===== src/rtl/adsr_envelope_if.sv =====
// Control/status bundle between the Core and one ADSR envelope voice.
// master = Core side (drives note and shape controls), slave = envelope voice.
interface adsr_envelope_if;
  logic        gate;
  logic [15:0] peak_level;
  logic [7:0]  attack_rate;
  logic [7:0]  decay_rate;
  logic [7:0]  sustain_lvl;
  logic [7:0]  release_rate;
  logic [15:0] pwm_reg;
  logic [2:0]  env_state;
  logic        busy;

  modport master (
    output gate, peak_level, attack_rate, decay_rate, sustain_lvl, release_rate,
    input  pwm_reg, env_state, busy
  );

  modport slave (
    input  gate, peak_level, attack_rate, decay_rate, sustain_lvl, release_rate,
    output pwm_reg, env_state, busy
  );
endinterface


===== src/rtl/adsr_envelope.sv =====
// Per-voice ADSR amplitude envelope: scales the Core's peak duty word by a 16-bit envelope.
// Optional build macro ENV_HARD_RETRIG_EN: a note-on restarts the attack from zero.
module adsr_envelope #(
  parameter int unsigned PRESCALE = 256
) (
  input  logic           clk,
  input  logic           reset,
  adsr_envelope_if.slave bus
);

  typedef enum logic [2:0] {
    ST_IDLE    = 3'd0,
    ST_ATTACK  = 3'd1,
    ST_DECAY   = 3'd2,
    ST_SUSTAIN = 3'd3,
    ST_RELEASE = 3'd4
  } state_e;

  localparam logic [31:0] PRESC_LAST = 32'(PRESCALE - 1);

  state_e      state_q, state_d;
  logic [15:0] env_q, env_d;
  logic [15:0] pwm_reg_q, pwm_reg_d;
  logic        busy_q, busy_d;
  logic [31:0] presc_q, presc_d;
  logic        gate_dly_q, gate_dly_d;
  logic        armed_q, armed_d;

  logic        tick_s;
  logic        rise_s;
  logic        fall_s;
  state_e      eff_state_s;
  logic [15:0] base_s;
  logic [15:0] step_s;
  logic [15:0] sus_env_s;
  logic [16:0] sum_s;
  logic [16:0] diff_s;
  logic [31:0] product_s;

  // Free-running envelope prescaler.
  always_comb begin
    tick_s = (presc_q == PRESC_LAST);
    if (tick_s) begin
      presc_d = 32'd0;
    end else begin
      presc_d = presc_q + 32'd1;
    end
  end

  // Gate edge detection; a gate already high when reset releases is not a note-on.
  always_comb begin
    gate_dly_d = bus.gate;
    armed_d    = armed_q | ~bus.gate;
    rise_s     = bus.gate & ~gate_dly_q & armed_q;
    fall_s     = ~bus.gate & gate_dly_q;
  end

  // Envelope next-state and level update.
  always_comb begin
    state_d     = state_q;
    env_d       = env_q;
    sus_env_s   = {bus.sustain_lvl, 8'h00};
    eff_state_s = state_q;
    base_s      = env_q;

    if (rise_s) begin
      eff_state_s = ST_ATTACK;
      state_d     = ST_ATTACK;
`ifdef ENV_HARD_RETRIG_EN
      base_s      = 16'h0000;
`else
      base_s      = env_q;
`endif
    end else begin
      eff_state_s = state_q;
      base_s      = env_q;
    end

    // A rise coinciding with a tick already steps with attack rules here.
    case (eff_state_s)
      ST_ATTACK:  step_s = {bus.attack_rate, 8'h00};
      ST_DECAY:   step_s = {bus.decay_rate, 8'h00};
      ST_RELEASE: step_s = {bus.release_rate, 8'h00};
      default:    step_s = 16'h0000;
    endcase

    sum_s  = {1'b0, base_s} + {1'b0, step_s};
    diff_s = {1'b0, base_s} - {1'b0, step_s};

    if (fall_s && (state_q != ST_IDLE)) begin
      state_d = ST_RELEASE;
      env_d   = env_q;
    end else begin
      case (eff_state_s)
        ST_ATTACK: begin
          if (tick_s && (step_s != 16'h0000)) begin
            if (sum_s >= 17'h0FFFF) begin
              env_d   = 16'hFFFF;
              state_d = ST_DECAY;
            end else begin
              env_d   = sum_s[15:0];
            end
          end else begin
            env_d = base_s;
          end
        end
        ST_DECAY: begin
          if (tick_s && (step_s != 16'h0000)) begin
            if (diff_s[16] || (diff_s[15:0] <= sus_env_s)) begin
              env_d   = sus_env_s;
              state_d = ST_SUSTAIN;
            end else begin
              env_d   = diff_s[15:0];
            end
          end else begin
            env_d = env_q;
          end
        end
        ST_SUSTAIN: begin
          env_d = sus_env_s;
        end
        ST_RELEASE: begin
          if (tick_s && (step_s != 16'h0000)) begin
            if (diff_s[16] || (diff_s[15:0] == 16'h0000)) begin
              env_d   = 16'h0000;
              state_d = ST_IDLE;
            end else begin
              env_d   = diff_s[15:0];
            end
          end else begin
            env_d = env_q;
          end
        end
        default: begin
          env_d = env_q;
        end
      endcase
    end
  end

  // Output scaling: upper half of peak * env.
  always_comb begin
    product_s = 32'(bus.peak_level) * 32'(env_q);
    pwm_reg_d = 16'(product_s >> 16);
    busy_d    = (state_d != ST_IDLE);
  end

  // State, envelope, prescaler and output registers.
  always_ff @(posedge clk or posedge reset) begin
    if (reset) begin
      state_q    <= ST_IDLE;
      env_q      <= 16'h0000;
      pwm_reg_q  <= 16'h0000;
      busy_q     <= 1'b0;
      presc_q    <= 32'd0;
      gate_dly_q <= 1'b0;
      armed_q    <= 1'b0;
    end else begin
      state_q    <= state_d;
      env_q      <= env_d;
      pwm_reg_q  <= pwm_reg_d;
      busy_q     <= busy_d;
      presc_q    <= presc_d;
      gate_dly_q <= gate_dly_d;
      armed_q    <= armed_d;
    end
  end

  assign bus.pwm_reg   = pwm_reg_q;
  assign bus.env_state = state_q;
  assign bus.busy      = busy_q;

endmodule

===== src/flat_wrapper.sv =====
// flat-port wrapper written by rule: the top's interface ports become plain ports
module adsr_envelope_flat 
#(
  parameter int unsigned PRESCALE = 256
)
  (clk, reset, bus_gate, bus_peak_level, bus_attack_rate, bus_decay_rate, bus_sustain_lvl, bus_release_rate, bus_pwm_reg, bus_env_state, bus_busy);
  adsr_envelope_if bus_i ();
  input  logic clk;
  input  logic reset;
  input wire logic [$bits(bus_i.gate)-1:0] bus_gate;
  input wire logic [$bits(bus_i.peak_level)-1:0] bus_peak_level;
  input wire logic [$bits(bus_i.attack_rate)-1:0] bus_attack_rate;
  input wire logic [$bits(bus_i.decay_rate)-1:0] bus_decay_rate;
  input wire logic [$bits(bus_i.sustain_lvl)-1:0] bus_sustain_lvl;
  input wire logic [$bits(bus_i.release_rate)-1:0] bus_release_rate;
  output wire logic [$bits(bus_i.pwm_reg)-1:0] bus_pwm_reg;
  output wire logic [$bits(bus_i.env_state)-1:0] bus_env_state;
  output wire logic [$bits(bus_i.busy)-1:0] bus_busy;
  assign bus_i.gate = bus_gate;
  assign bus_i.peak_level = bus_peak_level;
  assign bus_i.attack_rate = bus_attack_rate;
  assign bus_i.decay_rate = bus_decay_rate;
  assign bus_i.sustain_lvl = bus_sustain_lvl;
  assign bus_i.release_rate = bus_release_rate;
  assign bus_pwm_reg = bus_i.pwm_reg;
  assign bus_env_state = bus_i.env_state;
  assign bus_busy = bus_i.busy;
  adsr_envelope #(.PRESCALE(PRESCALE)) u_core (.clk(clk), .reset(reset), .bus(bus_i));
endmodule

===== config.mk =====
export PLATFORM = ihp-sg13g2
export DESIGN_NAME = adsr_envelope_flat
export DESIGN_NICKNAME = d
export VERILOG_FILES = /design/src/rtl/adsr_envelope_if.sv /design/src/rtl/adsr_envelope.sv /design/src/flat_wrapper.sv
export SDC_FILE = /design/constraint.sdc
export NUM_CORES = 1
export LEC_CHECK = 0
export ABC_AREA = 0
export BUFFER_PORTS_ARGS = -buffer_cell sg13g2_buf_1
export CAP_MARGIN = 40
export CORE_AREA = 35 35 193 352
export DETAILED_ROUTE_END_ITERATION = 10
export DIE_AREA = 0 0 228 387
export PLACE_DENSITY = 0.73
export SYNTH_ARGS = -nofsm -noshare
export SYNTH_HDL_FRONTEND = slang
export SYNTH_SLANG_ARGS = --single-unit

===== constraint.sdc =====
create_clock -name clk -period 6.1 [get_ports clk]
set_clock_uncertainty 0.05 [all_clocks]
set_input_delay 0.915 -clock clk [delete_from_list [all_inputs] [get_ports clk]]
set_output_delay 0.915 -clock clk [all_outputs]
set_load 0.05 [all_outputs]

# --- After elaboration in Yosys (flattened, before gate mapping) ---
# Cells that the tools add are included.
word_totals:
  register_bits: 70
  in_bits: 51
  out_inout_bits: 20
  wordCells: 56
classes:
  n_addsub: 3
  multipliers: 1
  magnitude_cmp: 2
  n_eq_ne: 8
  n_mux: 18
  n_bitwise: 7
  n_reduce_logical: 10
op_table:
  columns: ["op", "n"]
  rows:
  - ["16-bit 2-to-1 mux", 6]
  - ["16-bit one-hot mux with 4 select lines", 1]
  - ["16-bit one-hot mux with 3 select lines", 1]
  - ["32-bit by 1-bit adder with 32-bit output (second input constant)", 1]
  - ["32-bit by 8-bit == test with 1-bit output (second input constant)", 1]
  - ["16-bit by 16-bit multiplier with 32-bit output", 1]
  - ["32-bit 2-to-1 mux", 1]
  - ["3-bit 2-to-1 mux", 8]
  - ["16-bit by 16-bit adder with 17-bit output", 1]
  - ["17-bit by 16-bit >= comparator with 1-bit output (second input constant)", 1]
  - ["16-bit by 16-bit subtractor with 17-bit output", 1]
  - ["16-bit <= comparator", 1]
  - ["16-bit zero test", 1]
  - ["16-bit nonzero test", 1]
  - ["3-bit one-hot mux with 3 select lines", 1]
  - ["3-bit by 2-bit == test with 1-bit output (second input constant)", 2]
  - ["2-bit by 1-bit != test with 1-bit output (second input constant)", 3]
  - ["3-bit nonzero test", 2]
  - ["5-bit AND reduction", 1]
  - ["4-bit nonzero test", 1]
  - ["1-bit bitwise AND", 3]
  - ["3-bit by 1-bit == test with 1-bit output (second input constant)", 1]
  - ["3-bit == test (second input constant)", 1]
  - ["1-bit NOT", 3]
  - ["other kinds (3)", 5]

# --- Logic depth before layout (Yosys ltp) ---
# Gate-level depths: netlist of the first run.
logic_depth:
  ltp_word: 14
  mapped_depth: 35
  ltp_nobuf: 26

# --- Worst setup path before layout of the first run ---
# Ideal clock, no wire load.
synth_path:
  path_kind: "input to register"
  startpoint: "in bus_peak_level[7]"
  endpoint: "reg u_core.pwm_reg_q[15] (netlist: u_core.bus.pwm_reg[15])"
  arrival_time_ps: 4434
  path_slack_ps: 1498
  path_stages: 31
  n_path_buf: 5
  path_cell_list: "buf_8 -> xor2_1 -> mux2_2 -> buf_8 -> a22oi_1 -> a21oi_2 -> xnor2_1 -> xnor2_1 -> xnor2_1 -> mux2_1 -> buf_2 -> a221oi_1 -> nand4_1 -> xnor2_1 -> nor2_2 -> nor3_1 -> o21ai_1 -> a21oi_2 -> o21ai_1 -> a221oi_1 -> buf_4 -> nor4_2 -> nor4_2 -> nand3_1 -> nand4_1 -> buf_4 -> a21o_1 -> o21ai_1 -> a22oi_1 -> a21oi_2 -> a21o_1"
synth_between:
  elab_chain_cells: 1
synth_lines:
  columns: ["item", "line", "rtl"]
  rows:
  - ["start, declared", "flat_wrapper.sv:11", "input wire logic [$bits(bus_i.peak_level)-1:0] bus_peak_level;"]
  - ["16-bit by 16-bit multiplier with 32-bit output", "adsr_envelope.sv:143", "product_s = 32'(bus.peak_level) * 32'(env_q);"]
  - ["net u_core.product_s[31]", "adsr_envelope.sv:38", "logic [31:0] product_s;"]
  - ["end signal, assigned", "adsr_envelope.sv:161", "pwm_reg_q <= pwm_reg_d;"]
  - ["end, declared", "adsr_envelope.sv:23", "logic [15:0] pwm_reg_q, pwm_reg_d;"]
# The timed path passes the listed nets, and every way through them passes these cells.
# A chain may end at the register's enable or synchronous reset.

# --- Final worst setup path of the first run ---
layout_path:
  startpoint: "in bus_peak_level[4]"
  endpoint: "reg u_core.pwm_reg_q[15] (netlist: u_core.bus.pwm_reg[15])"
# The elaborated chain is that of the path after synthesis.

==> results_dict.tcl, run 1 <==
set metrics [dict create \
    rows 83 \
    antenna_found_initial 0 \
    drc 0 \
    leakage_nw 1520 \
    nNetsFinal 2435 \
    synth_flop_cell "dfrbpq_1" \
    dr.pass1.iters 5 \
    endpoint "u_core.bus.pwm_reg[15]" \
    required_ns 6.14 \
    vias 16088 \
    area_delta_synth_final_pct -0.445 \
    tapCellCount 0 \
    cp_slowest_stage_delay_ns 0.40 \
    setup_viol 0 \
    die-area_sq_um 88200 \
    clock_latency_ns 0.22 \
    gp_congestion 0.510 \
    wl_metal2_um 34500 \
    crit_path_end_kind "register" \
    maxCapViolations 0 \
    die_width_um 228 \
    worstSetupPathType "in2reg" \
    r2r.worst_path.cells 29 \
    syn_nets 2408 \
    tns_ns 0 \
    r2r_slack_ns 0.86 \
    synth_cells 2357 \
    tightestPinTransition_ns 0.677 \
    worstHoldStart "u_core.presc_q[4]" \
    antenna_left 0 \
    overflow 0 \
    drive_gt1_share_pct 3.11 \
    ys_types 41 \
    clock_path_buffers 2 \
    yosysWarnings 1 \
    wl_per_cell_um 26.1 \
    start_kind "input pin" \
    die_h_um 387 \
    worst-path-max-fanout 8 \
    route.metal4.wl_um 9640 \
    diodes 0 \
    drv_fanout 1 \
    r2r-end "u_core.bus.pwm_reg[15]" \
    slowest_stage "a221oi_1" \
    grt_pass1_vias 13704 \
    finalHoldViolCount 0 \
    rsz0062_at_grt "false" \
    r2r_start "u_core.base_s[6]" \
    holdPathStages 1 \
    drtIter0Drc 1611 \
    port_buffers 70 \
    postCtsSetupBuffers 0 \
    viasPerCell 6.75 \
    core-area_sq_um 49500 \
    largest_reg_flops 32 \
    failed_checks "fanout limit" \
    holdWs_ns 0.230 \
    postCtsHoldBufs 0 \
    cts.repair.resized 0 \
    synth-seq-area-share_pct 11.5 \
    synth-seq-cells 63 \
    drt-total-wl_um 62100 \
    htreeDepth 4 \
    hpwl_um 53400 \
    max-vdd-ir-drop_uv 13900 \
    path_clk_slew_ns 0.02 \
    wl_metal3_um 18000 \
    grt_pass1_wl_um 93500 \
    hp-class "reg2reg" \
    syn_area_sq_um 26900 \
    path_common_cell "xnor2_1" \
    maxClockFrequency_ghz 0.177 \
    pin_count 71 \
    start_util_pct 54.3 \
    max_slew_margin_pct 73.0 \
    drv_slew 0 \
    postSynthAreaPerCell_sq_um 11.4 \
    fin_crit_ns 5.65 \
    grt_max_degree 17 \
    cts_tree "done" \
    cp.arrival_ns 5.69 \
    grt_usage_pct 9.03 \
    cts-root-buf "buf_16" \
    fin_crit_sh_pct 92.6 \
    numCtsBuffers 17 \
    clock_sinks 63 \
    status "finished, violations left" \
    critPathLaunch "bus_peak_level[4]" \
    powerDensity_nw_per_um2 226 \
]
## area by class of cell
type | instances | area (sq um)
multi-input cells | 1993 | 20800
clock inverters | 1 | 5.44
repair buffers | 216 | 1570
flip-flops and latches | 63 | 3090
fillers | 3066 | 22800
inverters | 93 | 515
clock buffers | 17 | 771
## synth_stat cells, drive strengths merged (5+ instances only)
library cell    n  area [sq um]
and4            5          72.6
inv            93           515
nor3           45           466
xnor2         320          4640
nor4           25           337
nand2         336          2470
dfrbpq         63          3090
nand3          56           508
a21oi         168          1570
or4             5          72.6
nand3b          7          88.9
or2            58           526
nand2b         66           599
nor2          212          1580
nand4          35           381
and3           11           140
mux2           39           711
or3             7          88.9
buf           208          2470
a22oi          49           532
and2           83           755
a221oi         37           537
xor2          121          1760
o21ai         224          2030
nor2b          39           357
a21o           44           559
## layout by cell type (no fill, tap or decap), types with 9 or more instances in the layout
cell type / count
a21oi_1: 159
o21ai_1: 224
nor3_1: 37
nor2_1: 201
nor4_1: 19
or2_1: 58
buf_1: 213
and3_1: 10
mux2_1: 37
nor2b_1: 38
and2_1: 82
nand2b_1: 66
buf_16: 17
nand4_1: 35
a221oi_1: 37
a21oi_2: 9
xnor2_1: 320
inv_1: 89
nor2_2: 11
a21o_1: 44
nand2_2: 10
dfrbpq_1: 63
xor2_1: 121
nand3_1: 56
a22oi_1: 49
nand2_1: 326
## worst min path at each step
stage	to	slack, ns
final	u_core.presc_q[4]	0.23
after global routing	u_core.presc_q[2]	0.25
after CTS	u_core.presc_q[31]	0.23
after detailed placement	u_core.presc_q[31]	0.22
after global placement	u_core.presc_q[4]	0.22
after floorplan	u_core.presc_q[4]	0.20
## logic make-up (layout without fill, tap and decap cells)
logic type      Yosys count  in the layout  share of synthesized area [%]
compound gates          522            522                           19.5
mux                      40             40                           2.79
xor+xnor                441            441                           23.8
flops                    63             63                           11.5
simple gates            990            990                           31.4
buf+inv                 301            327                           11.1
## metrics by stage
| stage | instances | utilization (%) | setup WS (ns) | total power, W | cell area [sq um] |
|---|---|---|---|---|---|
| 2_1_floorplan | 2357 | - | 1.50 | 0.00483 | 26900 |
| 6_report | 2383 | 54.1 | 0.454 | 0.00607 | 26800 |
| 3_5_place_dp | 2365 | 52.5 | 0.296 | 0.00551 | 26000 |
| 4_1_cts | 2383 | 54.1 | 0.505 | 0.00608 | 26800 |
| 3_3_place_gp | 2365 | 52.5 | 0.459 | 0.00539 | 26000 |
| 5_1_grt | 2383 | 54.1 | 0.107 | 0.00658 | 26800 |
## power by group
group / total [W] / switching [W] / internal (W)
sequential: 0.000804 / 0.00000678 / 0.000798
combinational: 0.00471 / 0.00284 / 0.00187
clock: 0.000552 / 0.000149 / 0.000401
total: 0.00607 / 0.00299 / 0.00307
## layer usage
metal   part of all wire (%)  track usage [%]  up-vias
Metal1                     -                -     7893
Metal2                    56             27.3     7119
Metal3                    29             8.96     1072
Metal4                    16             2.01        4
Metal5                 0.048                0        -
## worst max-delay path, delay by kind of cell
kind / cells / cell delay (ns)
AOI/OAI and AO/OA: 11 / 1.54
xor gates and xnor gates: 8 / 1.52
buffers and inverters: 4 / 0.71
and+or+nand+nor: 7 / 0.97
Note: power is estimated with default switching activity, not from simulation.
==> inputs of run 2 (changes only) <==
MAX_ROUTING_LAYER = Metal4   (was not set)
==> results_dict.tcl, run 2 (same netlist as run 1, synthesis figures left out) <==
set metrics [dict create \
    setup_viol 0 \
    crit_path_end_kind "register" \
    tightestPinTransition_ns 0.609 \
    antenna_left 0 \
    vias 16129 \
    hpwl_um 53400 \
    finalHoldViolCount 0 \
    postCtsHoldBufs 0 \
    path_clk_slew_ns 0.02 \
    tns_ns 0 \
    power_frac_comb_pct 77.7 \
    p_sw_share_pct 49.4 \
    required_ns 6.14 \
    max_slew_margin_pct 75.7 \
    drv_fanout 1 \
    core-area_sq_um 49500 \
    gr-usage-metal3_pct 8.96 \
    cts-root-buf "buf_16" \
    drt-total-wl_um 62100 \
    r2r_slack_ns 0.84 \
    drv_slew 0 \
    antenna_found_initial 0 \
    fin_crit_sh_pct 92.6 \
    rows 83 \
    largest_reg_flops 32 \
    cp_slowest_stage_delay_ns 0.39 \
    dp_slack_ns 0.296 \
    mostFrequentLayoutCells "nand2_1 (326), xnor2_1 (320), o21ai_1 (224)" \
    power.internal_w 0.00307 \
    rsz0062_at_grt "false" \
    cts.repair.resized 0 \
    failed_checks "fanout limit" \
    final.setup.worst_slack_ns 0.450 \
    start_kind "input pin" \
    grt_use_metal2_pct 27.4 \
    die_width_um 228 \
    worst-path-max-fanout 8 \
    drc 0 \
    path_common_cell "xnor2_1" \
    overflow 0 \
    gp_congestion 0.641 \
    tapCellCount 0 \
    drive_gt1_share_pct 3.11 \
    placed_cell_area_sq_um 26000 \
    grt_max_degree 17 \
    cp.arrival_ns 5.69 \
    p_switching_w 0.00300 \
    maxCapViolations 0 \
    htreeDepth 4 \
    diodes 0 \
    area.sequential_sq_um 3090 \
    dr.pass1.iters 5 \
    worstSetupPathType "in2reg" \
    pin_count 71 \
    grt_usage_pct 12.5 \
    grtUsagemetal4_pct 1.98 \
    grt_pass1_vias 13767 \
    drtIter0Drc 1473 \
    slowest_stage "a221oi_1" \
    status "finished, violations left" \
    pwr-share-seq_pct 13.2 \
    maxClockFrequency_ghz 0.177 \
    grt_pass1_wl_um 93700 \
    clockPowerShare_pct 9.1 \
    fin_crit_ns 5.65 \
    hp-class "reg2reg" \
    clock_sinks 63 \
    fin_area_sq_um 26800 \
    clock_path_buffers 2 \
    powerDensity_nw_per_um2 227 \
    area_delta_synth_final_pct -0.445 \
    die_h_um 387 \
    multi_input_area_sq_um 20800 \
    cts_tree "done" \
    viasPerCell 6.77 \
    clock_latency_ns 0.22 \
    max-vdd-ir-drop_uv 14000 \
    top_usage_layer "Metal2" \
    wl_per_cell_um 26.1 \
    postCtsSetupBuffers 0 \
    numCtsBuffers 17 \
    nFillCells 3066 \
    port_buffers 70 \
    die-area_sq_um 88200 \
    nNetsFinal 2435 \
    leakage_nw 1520 \
    start_util_pct 54.3 \
    final_common_cell "nand2_1" \
]
run 2: cell counts in the layout (fill, tap and decap cells not counted):
Identical to the previous run, type by type.
run 2: layout make-up:
type	instances	area share, %
Clock buffer	17	2.88
Clock inverter	1	0.0203
Inverter	93	1.92
Multi-Input combinational cell	1993	77.8
Sequential cell	63	11.5
Timing Repair Buffer	216	5.87
run 2: path summary, 6_finish.rpt:
check / startpoint / endpoint / cells after the start
setup / recovery: bus_peak_level[4] / u_core.bus.pwm_reg[15] / 30
hold / removal: u_core.presc_q[4] / u_core.presc_q[4] / 1
setup reg to reg: u_core.base_s[6] / u_core.bus.pwm_reg[15] / 29
hold reg to reg: u_core.presc_q[4] / u_core.presc_q[4] / 1
max in group asynchronous: reset / u_core.bus.pwm_reg[4] / 6
min in group asynchronous: reset / u_core.presc_q[24] / 2
run 2: power by group through the flow:
| stage | Sequential [W] | Combinational, W | Clock [W] |
|---|---|---|---|
| after floorplan | 0.000904 | 0.00393 | 0 |
| after global placement | 0.000809 | 0.00458 | 0 |
| after detailed placement | 0.000809 | 0.00470 | 0 |
| after CTS | 0.000805 | 0.00471 | 0.000560 |
| after global routing | 0.000806 | 0.00520 | 0.000576 |
| final | 0.000804 | 0.00472 | 0.000551 |
run 2: layer usage:
metal | up-vias | wire length [um]
Metal3 | 1079 | 18100
Metal5 | - | 0
Metal1 | 7893 | -
Metal2 | 7157 | 34600
Metal4 | 0 | 9470
run 2: stage by stage:
stage | hold slack, ns | instances | utilization (%) | power [W]
after floorplan | 0.205 | 2357 | - | 0.00483
after global placement | 0.217 | 2365 | 52.5 | 0.00539
after detailed placement | 0.224 | 2365 | 52.5 | 0.00551
after CTS | 0.233 | 2383 | 54.1 | 0.00608
after global routing | 0.246 | 2383 | 54.1 | 0.00658
final | 0.229 | 2383 | 54.1 | 0.00607
run 2: worst max-delay path, delay by kind of cell:
kind / cells / cell delay, ns
compound gates: 11 / 1.53
buf+inv: 4 / 0.73
simple gates: 7 / 0.97
xor+xnor: 8 / 1.51
==> inputs of run 3 (changes only) <==
CORE_AREA = 35 35 218 402   (was 35 35 193 352)
CTS_CLUSTER_SIZE = 5   (was not set)
DIE_AREA = 0 0 253 437   (was 0 0 228 387)
PLACE_DENSITY = 0.57   (was 0.73)
==> results_dict.tcl, run 3 (same netlist as run 1, synthesis figures left out) <==
set metrics [dict create \
    r2r.worst_path.cells 28 \
    max_slew_margin_pct 75.9 \
    antenna_found_initial 0 \
    gp_congestion 0.605 \
    drv_fanout 1 \
    power_frac_comb_pct 77.6 \
    p_switching_w 0.00303 \
    top_layer "Metal4" \
    cp.arrival_ns 5.73 \
    numCtsBuffers 17 \
    power.internal_w 0.00308 \
    drtIter0Drc 1308 \
    mostFrequentLayoutCells "nand2_1 (326), xnor2_1 (320), o21ai_1 (224)" \
    cts.repair.resized 0 \
    postCtsSetupBuffers 0 \
    pin_count 71 \
    core-area_sq_um 66400 \
    worst-path-max-fanout 6 \
    die_h_um 437 \
    setup_viol 0 \
    failed_checks "fanout limit" \
    dr.pass1.iters 5 \
    tapCellCount 0 \
    diodes 0 \
    wl_metal2_um 39900 \
    die-area_sq_um 111000 \
    area.sequential_sq_um 3090 \
    drive_gt1_share_pct 3.05 \
    overflow 0 \
    viasPerCell 6.66 \
    area_delta_synth_final_pct -0.236 \
    r2r-end "u_core.bus.pwm_reg[15]" \
    grt_usage_pct 10.5 \
    clock_latency_ns 0.23 \
    htreeDepth 4 \
    port_buffers 70 \
    status "finished, violations left" \
    route.metal4.wl_um 6720 \
    largest_reg_flops 32 \
    rsz0062_at_grt "false" \
    holdPathEnd "u_core.presc_q[4]" \
    crit_path_end_kind "register" \
    r2r_slack_ns 0.78 \
    pwr-share-seq_pct 13.2 \
    wl_per_cell_um 27.7 \
    fin_area_sq_um 26800 \
    worstSetupPathType "in2reg" \
    tightestPinTransition_ns 0.605 \
    cts_tree "done" \
    finalHoldViolCount 0 \
    placed_cell_area_sq_um 26100 \
    powerDensity_nw_per_um2 228 \
    drv_slew 0 \
    r2r_start "u_core.base_s[6]" \
    fin_crit_sh_pct 93.2 \
    maxClockFrequency_ghz 0.176 \
    maxCapViolations 0 \
    holdPathStages 1 \
    required_ns 6.15 \
    antenna_left 0 \
    hpwl_um 57000 \
    slowest_stage "a221oi_1" \
    leakage_nw 2550 \
    vias 15928 \
    start_util_pct 40.5 \
    die_width_um 253 \
    grt_max_degree 17 \
    wl_metal3_um 19600 \
    fin_crit_ns 5.68 \
    hp-class "reg2reg" \
    grt_pass1_vias 14129 \
    critPathLaunch "bus_peak_level[0]" \
    rows 96 \
    cp_slowest_stage_delay_ns 0.42 \
    clock_sinks 63 \
    clock_path_buffers 2 \
    worstHoldStart "u_core.presc_q[4]" \
    nNetsFinal 2443 \
    nFillCells 4467 \
    postCtsHoldBufs 0 \
    cts-root-buf "buf_16" \
    grt_pass1_wl_um 98600 \
    drt-total-wl_um 66200 \
    path_common_cell "xnor2_1" \
    path_clk_slew_ns 0.02 \
    max-vdd-ir-drop_uv 9650 \
    clockPowerShare_pct 9.2 \
    drc 0 \
    multi_input_area_sq_um 20800 \
    final_common_cell "nand2_1" \
    start_kind "input pin" \
    p_sw_share_pct 49.6 \
    tns_ns 0 \
]
## run 3: cell types whose count changed in the layout (fill, tap and decap cells not counted), sizes merged
cell	previous run	this run
buf	233	241
## run 3: final cells by class
type	instances	area share (%)
Timing Repair Buffer	224	6.07
Inverter	93	1.92
Sequential cell	63	11.5
Clock inverter	1	0.0203
Clock buffer	17	2.87
Multi-Input combinational cell	1993	77.6
## run 3: metrics by stage
step,worst slack (ns),cells,total power (W),util [%],hold slack [ns]
3_3_place_gp,0.289,2373,0.00550,39.3,0.218
3_5_place_dp,0.229,2373,0.00556,39.3,0.217
5_1_grt,0.0488,2391,0.00664,40.4,0.232
4_1_cts,0.449,2391,0.00615,40.4,0.228
6_report,0.417,2391,0.00611,40.4,0.227
2_1_floorplan,1.50,2357,0.00483,-,0.205
## run 3: worst max path at each step
stage,endpoint
2_1_floorplan,u_core.bus.pwm_reg[15]
3_3_place_gp,u_core.bus.pwm_reg[13]
3_5_place_dp,u_core.bus.pwm_reg[13]
4_1_cts,u_core.bus.pwm_reg[15]
5_1_grt,u_core.bus.pwm_reg[13]
6_report,u_core.bus.pwm_reg[15]
## run 3: critical path, delay by kind of cell
family / cells / cell delay [ns]
compound gates: 12 / 1.85
xor+xnor: 6 / 1.02
buf+inv: 3 / 0.43
mux: 2 / 0.37
simple gates: 6 / 1.15
## run 3: power by group through the flow
stage	Sequential [W]	Combinational [W]	Clock, W
finish	0.000805	0.00474	0.000564
global route	0.000808	0.00524	0.000592
CTS	0.000806	0.00477	0.000575
detailed placement	0.000810	0.00475	0
global placement	0.000809	0.00469	0
floorplan	0.000904	0.00393	0
## run 3: per-layer routing
layer / GRT usage (%) / vias to the layer above
Metal4: 0.723 / 0
Metal2: 23.8 / 7282
Metal1: - / 7914
Metal5: - / -
Metal3: 7.86 / 732
